[config.mk]
export PLATFORM = ihp-sg13g2
export DESIGN_NAME = sdio_cmd_frame_gen
export DESIGN_NICKNAME = d
export VERILOG_FILES = /design/src/rtl/sdio_cmd_frame_gen.sv
export SDC_FILE = /design/constraint.sdc
export NUM_CORES = 1
export LEC_CHECK = 0
export ABC_AREA = 1
export BUFFER_PORTS_ARGS = -buffer_cell sg13g2_buf_2
export CORE_ASPECT_RATIO = 0.9
export CORE_MARGIN = 25
export CORE_UTILIZATION = 45
export DETAILED_ROUTE_END_ITERATION = 8
export PLACE_DENSITY = 0.68
export SYNTH_ARGS = -nofsm -noshare
export SYNTH_HDL_FRONTEND = slang
export SYNTH_SLANG_ARGS = --single-unit
[constraint.sdc]
create_clock -name sd_clk -period 2.81 [get_ports sd_clk]
set_clock_uncertainty 0.1 [all_clocks]
set_input_delay 0.281 -clock sd_clk [delete_from_list [all_inputs] [get_ports sd_clk]]
set_output_delay 0.281 -clock sd_clk [all_outputs]
set_load 0.05 [all_outputs]
[src/rtl/sdio_cmd_frame_gen.sv]
// SDIO CMD-line frame generator: serialises {start, dir, index, arg, CRC7, end}
// MSB first on the falling edge of sd_clk, with power-up idle and inter-frame gap.
module sdio_cmd_frame_gen #(
  parameter int unsigned INIT_DELAY = 200,
  parameter int unsigned GAP_DELAY  = 200,
  parameter bit          CRC_EN     = 1'b1
) (
  input  logic        sd_clk,
  input  logic        rst,
  input  logic        start,
  input  logic        dir,
  input  logic [5:0]  index,
  input  logic [31:0] arg,
  input  logic [6:0]  crc_in,
  output logic        ready,
  output logic        busy,
  output logic        done,
  output logic        cmd_o,
  output logic        cmd_oe,
  output logic [15:0] frame_cnt
);

  localparam int unsigned MAXD = (INIT_DELAY > GAP_DELAY) ? INIT_DELAY : GAP_DELAY;
  localparam int unsigned DW   = (MAXD < 2) ? 1 : $clog2(MAXD);
  localparam logic [DW-1:0] INIT_LAST = DW'(INIT_DELAY - 1);
  localparam logic [DW-1:0] GAP_LAST  = DW'(GAP_DELAY - 1);

  typedef enum logic [3:0] {
    INIT = 4'b0001,
    IDLE = 4'b0010,
    SEND = 4'b0100,
    GAP  = 4'b1000
  } state_e;

  state_e        state_q, state_d;
  logic [DW-1:0] dly_q, dly_d;
  logic [5:0]    bit_q, bit_d;
  logic [47:0]   frame_q, frame_d;
  logic [6:0]    crc_q, crc_d;
  logic          cmd_q, cmd_d;
  logic          oe_q, oe_d;
  logic          done_q, done_d;
  logic [15:0]   cnt_q, cnt_d;
  logic          crc_slot;
  logic          frame_bit;
  logic          crc_fb;

  // Bit positions 7:1 of the frame come from the CRC register when generating internally.
  assign crc_slot  = CRC_EN && (bit_q >= 6'd40) && (bit_q <= 6'd46);
  assign frame_bit = crc_slot ? crc_q[6] : frame_q[47];
  assign crc_fb    = frame_q[47] ^ crc_q[6];

  always_ff @(negedge sd_clk or negedge rst) begin
    if (!rst) begin
      state_q <= INIT;
      dly_q   <= '0;
      bit_q   <= '0;
      frame_q <= '0;
      crc_q   <= '0;
      cmd_q   <= 1'b1;
      oe_q    <= 1'b0;
      done_q  <= 1'b0;
      cnt_q   <= '0;
    end else begin
      state_q <= state_d;
      dly_q   <= dly_d;
      bit_q   <= bit_d;
      frame_q <= frame_d;
      crc_q   <= crc_d;
      cmd_q   <= cmd_d;
      oe_q    <= oe_d;
      done_q  <= done_d;
      cnt_q   <= cnt_d;
    end
  end

  always_comb begin
    state_d = state_q;
    case (state_q)
      INIT:    if (dly_q == INIT_LAST) state_d = IDLE;
      IDLE:    if (start) state_d = SEND;
      SEND:    if (bit_q == 6'd48) state_d = GAP;
      GAP:     if (dly_q == GAP_LAST) state_d = IDLE;
      default: state_d = INIT;
    endcase
  end

  always_comb begin
    dly_d   = dly_q;
    bit_d   = bit_q;
    frame_d = frame_q;
    crc_d   = crc_q;
    cmd_d   = 1'b1;
    oe_d    = 1'b0;
    done_d  = 1'b0;
    cnt_d   = cnt_q;
    case (state_q)
      INIT: dly_d = (dly_q == INIT_LAST) ? '0 : dly_q + DW'(1);
      IDLE: begin
        if (start) begin
          frame_d = {1'b0, dir, index, arg, (CRC_EN ? 7'd0 : crc_in), 1'b1};
          crc_d   = '0;
          bit_d   = '0;
          dly_d   = '0;
        end
      end
      SEND: begin
        if (bit_q != 6'd48) begin
          cmd_d   = frame_bit;
          oe_d    = 1'b1;
          frame_d = {frame_q[46:0], 1'b0};
          bit_d   = bit_q + 6'd1;
          // CRC7 (x^7+x^3+1) over bits 47..8, then the register itself shifts out.
          if (bit_q < 6'd40) crc_d = {crc_q[5:0], 1'b0} ^ (crc_fb ? 7'h09 : 7'h00);
          else               crc_d = {crc_q[5:0], 1'b0};
        end else begin
          done_d = 1'b1;
          cnt_d  = cnt_q + 16'd1;
          dly_d  = '0;
        end
      end
      GAP: dly_d = (dly_q == GAP_LAST) ? '0 : dly_q + DW'(1);
      default: dly_d = '0;
    endcase
  end

  always_comb begin
    ready     = (state_q == IDLE);
    busy      = (state_q == SEND) || (state_q == GAP);
    done      = done_q;
    cmd_o     = cmd_q;
    cmd_oe    = oe_q;
    frame_cnt = cnt_q;
  end

endmodule
==> impl_metrics.tcl, run 1 <==
set metrics [dict create \
    r2r_start "state_q[2]" \
    synth_nets 467 \
    start_util_pct 46.9 \
    taps 0 \
    insertion_delay_ns 0.33 \
    io_pins 70 \
    power_leakage_nw 459 \
    drt_iter0_markers 128 \
    clkTransAtPathRegs_ns 0.03 \
    drc_errors 0 \
    netlist_instances 418 \
    ys_ff_latch 92 \
    crit_chain "nor2_2, nand2_1, nor2_1, buf_4" \
    worstSetupStartpointType "register" \
    viasPerCell 5.32 \
    critPathMaxStageDelay_ns 0.20 \
    min_delay_worst_endpoint "cmd_o" \
    grt_max_degree 17 \
    overflow 0 \
    core_area_sq_um 15700 \
    pwr_density_cell_nw_per_um2 312 \
    hpwl_mm 9.80 \
    grt_use_total_pct 6.10 \
    irDropWorstVdd_mv 3.06 \
    diodes 0 \
    ff2ff_path_depth 11 \
    cts_htree_levels 4 \
    vias 3326 \
    grt_pass1_wl_mm 22.2 \
    place_ws_ns 0.128 \
    crit_required_ns 2.43 \
    path_class "reg2out" \
    clkSinkCount 92 \
    fp.dieW_um 185 \
    hold_start "crc_q[6]" \
    postRouteWirelength_mm 13.6 \
    setup_viol_count_final 0 \
    max_cap_viol_count 0 \
    yosys_most_used_dff "dfrbpq_1" \
    cts_tree "done" \
    stdcell_count 625 \
    syn-mean-instance-area_sq_um 17.7 \
    drive_above_1_share_pct 17.4 \
    area_growth_syn_to_layout_pct 23.1 \
    whs_ns 0.176 \
    yosysUniqueCellTypes 28 \
    holdPathStages 1 \
    cts_buffers 17 \
    cpLargestDelayFamily "simple AND/OR/NAND/NOR gates" \
    drv_fanout 1 \
    path_buf_inv 1 \
    rr_endpoint "frame_q[28]" \
    wl_per_cell_um 21.8 \
    synth.area.top_cells "dfrbpq_1 61%, o21ai_1 8.0%, a22oi_1 5.9%, inv_1 5.4%, nand2_1 3.2%" \
    io_buffers 62 \
    slowest_stage "dfrbpq_1" \
    antenna_found_initial 0 \
    dp.cells 513 \
    hp-class "reg2reg" \
    synth_top_area_cell "dfrbpq_1" \
    fp.dieH_um 172 \
    netlist_area_sq_um 7380 \
    nets 672 \
    ys_warn_count 1 \
    gp_congestion 0.496 \
    hold_viol_final 0 \
    rsz0062_at_grt "yes" \
    clock-root-buffer "buf_4" \
    violations "fanout limit" \
    end_kind "primary output" \
    tightest_slew_ns 0.217 \
    grt_pass1_vias 3507 \
    arrival_ns 2.39 \
    cts_buffer_depth 2 \
    setup_ws_ns 0.0393 \
    dieArea_sq_um 31700 \
    fp-row-count 31 \
    rrSetupSlack_ns 1.17 \
    outcome "finished with violations" \
    drt_pass1_iterations 4 \
    drt.antenna.violating_nets 0 \
    ctsHoldBuffers 0 \
    cp_max_fo 4 \
    seq_area_frac_synth_pct 61.1 \
    relSlewSlack_pct 91.3 \
    slew_viol_final 0 \
    synth_top_area_share_pct 61.1 \
]
## how the worst max path moves through the flow
stage / start / end / cells past startpoint
finish: state_q[3] / ready / 4
CTS: state_q[0] / busy / 5
detailed placement: start / frame_q[5] / 9
floorplan: start / frame_q[10] / 8
global route: state_q[3] / ready / 4
global placement: start / frame_q[1] / 9
## worst reg2reg max path: stages, from the launching register on
cell      delay [ns]
dfrbpq_1        0.19
inv_1           0.05
nor2_1          0.08
nand2_2         0.13
inv_4           0.06
nand2_2         0.06
inv_2           0.09
buf_1           0.19
buf_1           0.20
buf_1           0.20
a22oi_1         0.12
o21ai_1         0.06
## through the flow
step | setup TNS, ns | util (%) | area, sq um | total power [W]
3_3_place_gp | 0 | 51.7 | 8140 | 0.00194
6_report | 0 | 57.7 | 9080 | 0.00283
4_1_cts | 0 | 57.5 | 9060 | 0.00284
5_1_grt | -0.0600 | 57.7 | 9080 | 0.00297
3_5_place_dp | 0 | 51.8 | 8150 | 0.00194
2_1_floorplan | 0 | - | 7380 | 0.00190
## where the power goes
part / internal (W) / switching (W) / total [W]
logic: 0.0000224 / 0.0000289 / 0.0000514
registers: 0.00173 / 0 / 0.00173
clock network: 0.000537 / 0.000512 / 0.00105
## kinds of logic after synthesis
group           count (synthesis)  share of synthesized area, %
compound gates                120                          15.9
simple gates                   95                          11.1
buf+inv                        93                          8.41
flops                          92                          61.1
xor+xnor                       18                          3.54
## cell type report
type | instances | area [sq um]
sequential | 92 | 4510
inverter | 76 | 425
fill | 891 | 6660
clock inverter | 96 | 523
multi-input combinational | 233 | 2260
timing repair buffer | 111 | 980
clock buffer | 17 | 392
## cells in the final DEF (no fill, tap or decap)
master,instances
inv_1,168
dfrbpq_1,92
buf_2,66
o21ai_1,65
a22oi_1,40
buf_1,40
nand2_1,32
nor2_1,21
buf_8,18
a21oi_1,13
xnor2_1,13
nor3_1,9
nand3_1,8
nand2_2,7
xor2_1,5
nor2_2,4
nor3_2,4
nor2b_1,4
buf_4,4
inv_2,3
nand4_1,2
inv_4,1
nand3b_1,1
nand2b_1,1
a21oi_2,1
nor2b_2,1
and2_1,1
a221oi_1,1
## sequential cells by signal, summed over array words and instances (netlist names)
register,flops
frame_q,48
frame_cnt,16
dly_q,8
crc_q,7
bit_q,6
state_q,4
cmd_o,1
cmd_oe,1
done,1
## routing by layer
layer	global-route usage, %	routed length (um)	up-vias
Metal1	-	-	1871
Metal5	0	0	-
Metal3	9.33	5790	26
Metal2	15.8	7650	1429
Metal4	0.0430	168	0
## cell usage after synthesis, drive strengths merged, types with 2 or more instances
cell	n
xor2	5
nand3	8
inv	77
nor2b	5
o21ai	65
nand2	39
buf	16
nor2	25
a22oi	40
xnor2	13
nand4	2
dfrbpq	92
a21oi	14
nor3	13
## repair_timing
item	4_1_cts	5_1_grt
setup endpoints to repair	0	2
setup buffers	0	0
resized for setup	0	4
No activity file was read; power rests on OpenSTA's default activity.
==> inputs of run 2 (changes only) <==
--- a/config.mk
+++ b/config.mk
@@ -9,9 +9,8 @@
 export BUFFER_PORTS_ARGS = -buffer_cell sg13g2_buf_2
 export CORE_ASPECT_RATIO = 0.9
 export CORE_MARGIN = 25
-export CORE_UTILIZATION = 45
+export CORE_UTILIZATION = 30
 export DETAILED_ROUTE_END_ITERATION = 8
-export PLACE_DENSITY = 0.68
 export SYNTH_ARGS = -nofsm -noshare
 export SYNTH_HDL_FRONTEND = slang
 export SYNTH_SLANG_ARGS = --single-unit
==> run 2 against run 1 <==
Net effect: the flow still finishes with violations (fanout limit); worst setup slack improved by 0.085 ns; core utilization decreased by 18 points; register-to-register slack got worse by 0.12 ns; die area increased by 35%; sequential share of layout area decreased by 1.8 points; total power increased by 17%; count of clock-buffer cells in the layout unchanged; largest power group unchanged; sequential power about the same; cell count decreased by 0.32%.
==> impl_metrics.tcl, run 2 (synthesis gave the netlist of run 1 again) <==
set metrics [dict create \
    irDropWorstVdd_mv 7.08 \
    grt_use_total_pct 4.51 \
    postRouteWirelength_mm 14.0 \
    grt_pass1_vias 3569 \
    drt_iter0_markers 153 \
    drt_pass1_iterations 4 \
    start_util_pct 31.2 \
    core_area_sq_um 23600 \
    drv_fanout 1 \
    grt_max_degree 17 \
    slew_viol_final 0 \
    total_power_w 0.00332 \
    insertion_delay_ns 0.31 \
    drc_errors 0 \
    violations "fanout limit" \
    fp-row-count 38 \
    drt.antenna.violating_nets 0 \
    metal3_usage_pct 6.64 \
    hp-class "reg2reg" \
    setup_viol_count_final 0 \
    overflow 0 \
    cts_tree "done" \
    viasPerCell 5.38 \
    end_kind "primary output" \
    relSlewSlack_pct 91.1 \
    use_metal2_pct 11.9 \
    nets 670 \
    crit_required_ns 2.43 \
    gp_congestion 0.496 \
    drive_above_1_share_pct 18.1 \
    largest_register_ffs 48 \
    metal4_usage_pct 0 \
    wl_per_cell_um 22.5 \
    fp.dieH_um 199 \
    top_register "frame_q" \
    fp.dieW_um 215 \
    clkTransAtPathRegs_ns 0.02 \
    crit_chain "inv_2, nor2_2, nand3_1, nand2_1, buf_4" \
    cp_max_fo 3 \
    grt_pass1_wl_mm 22.4 \
    arrival_ns 2.30 \
    path_class "reg2out" \
    outcome "finished with violations" \
    pwr_density_cell_nw_per_um2 352 \
    io_pins 70 \
    slowest_stage "dfrbpq_1" \
    vias 3352 \
    cts_buffers 17 \
    worstSetupStartpointType "register" \
    busiest_layer "Metal2" \
    critPathMaxStageDelay_ns 0.19 \
    cts_buffer_depth 2 \
    final_cell_mix "167 x inv_1, 92 x dfrbpq_1, 69 x buf_2, 65 x o21ai_1, 40 x a22oi_1" \
    setup_tns_ns 0 \
    diodes 0 \
    max_cap_viol_count 0 \
    taps 0 \
    antenna_found_initial 0 \
    tightest_slew_ns 0.222 \
    power_leakage_nw 936 \
    hold_viol_final 0 \
    clock-root-buffer "buf_8" \
    mostFrequentLayoutCell "inv_1" \
    cts_htree_levels 4 \
    dieArea_sq_um 42800 \
    io_buffers 62 \
    area_growth_syn_to_layout_pct 27.8 \
    rsz0062_at_grt "no" \
    hpwl_mm 10.1 \
    clkSinkCount 92 \
]
[run 2: cell types whose count changed in the layout (fill, tap and decap cells not counted), sizes merged]
cell	change
buf	-2
[run 2: metal layers]
| layer | routed length (um) | vias to the layer above |
|---|---|---|
| Metal5 | 0 | - |
| Metal4 | 118 | 0 |
| Metal3 | 5710 | 35 |
| Metal2 | 8190 | 1458 |
| Metal1 | - | 1859 |
[run 2: per-stage QoR]
| step | utilization, % | cells | hold slack, ns | setup WS [ns] | cell area, sq um |
|---|---|---|---|---|---|
| 5_1_grt | 39.9 | 623 | 0.193 | 0.0115 | 9430 |
| 6_report | 39.9 | 623 | 0.190 | 0.124 | 9430 |
| 3_5_place_dp | 34.4 | 509 | 0.184 | 0.0892 | 8130 |
| 2_1_floorplan | - | 418 | 0.147 | 0.344 | 7380 |
| 3_3_place_gp | 34.4 | 509 | 0.178 | 0.113 | 8130 |
| 4_1_cts | 39.7 | 621 | 0.192 | 0.00698 | 9390 |
[run 2: worst max-delay path, delay by kind of cell, from the launching register on]
| kind | cells | cell delay [ns] |
|---|---|---|
| AND/OR/NAND/NOR | 3 | 0.21 |
| flip-flops | 1 | 0.19 |
| buffers and inverters | 2 | 0.18 |
[run 2: layout make-up]
class / instances / area [sq um]
clock buffer: 17 / 749
clock inverter: 96 / 523
sequential: 92 / 4510
fill: 1495 / 14200
inverter: 76 / 426
multi-input combinational: 233 / 2260
timing repair buffer: 109 / 971
[run 2: final timing paths]
| kind | startpoint | to | slack (ns) | depth (start not counted) |
|---|---|---|---|---|
| setup reg to reg | state_q[2] | frame_q[26] | 1.05 | 13 |
| hold reg to reg | crc_q[5] | crc_q[5] | 0.19 | 2 |
| max in group asynchronous | rst | frame_q[22] | 0.65 | 3 |
| min in group asynchronous | rst | frame_q[41] | 1.53 | 1 |
| setup / recovery | state_q[0] | busy | 0.12 | 5 |
| hold / removal | crc_q[5] | crc_q[5] | 0.19 | 2 |
[run 2: power by group]
| part | total (W) | internal [W] | switching, W |
|---|---|---|---|
| sequential | 0.00174 | 0.00173 | 0 |
| combinational | 0.0000500 | 0.0000212 | 0.0000287 |
| clock | 0.00154 | 0.000959 | 0.000579 |
| total | 0.00332 | 0.00272 | 0.000608 |
[run 2: timing repair]
item	in CTS	in global routing
hold buffers	0	0
gates resized for setup	0	5
setup buffers	0	2
endpoints found under the setup margin	0	2
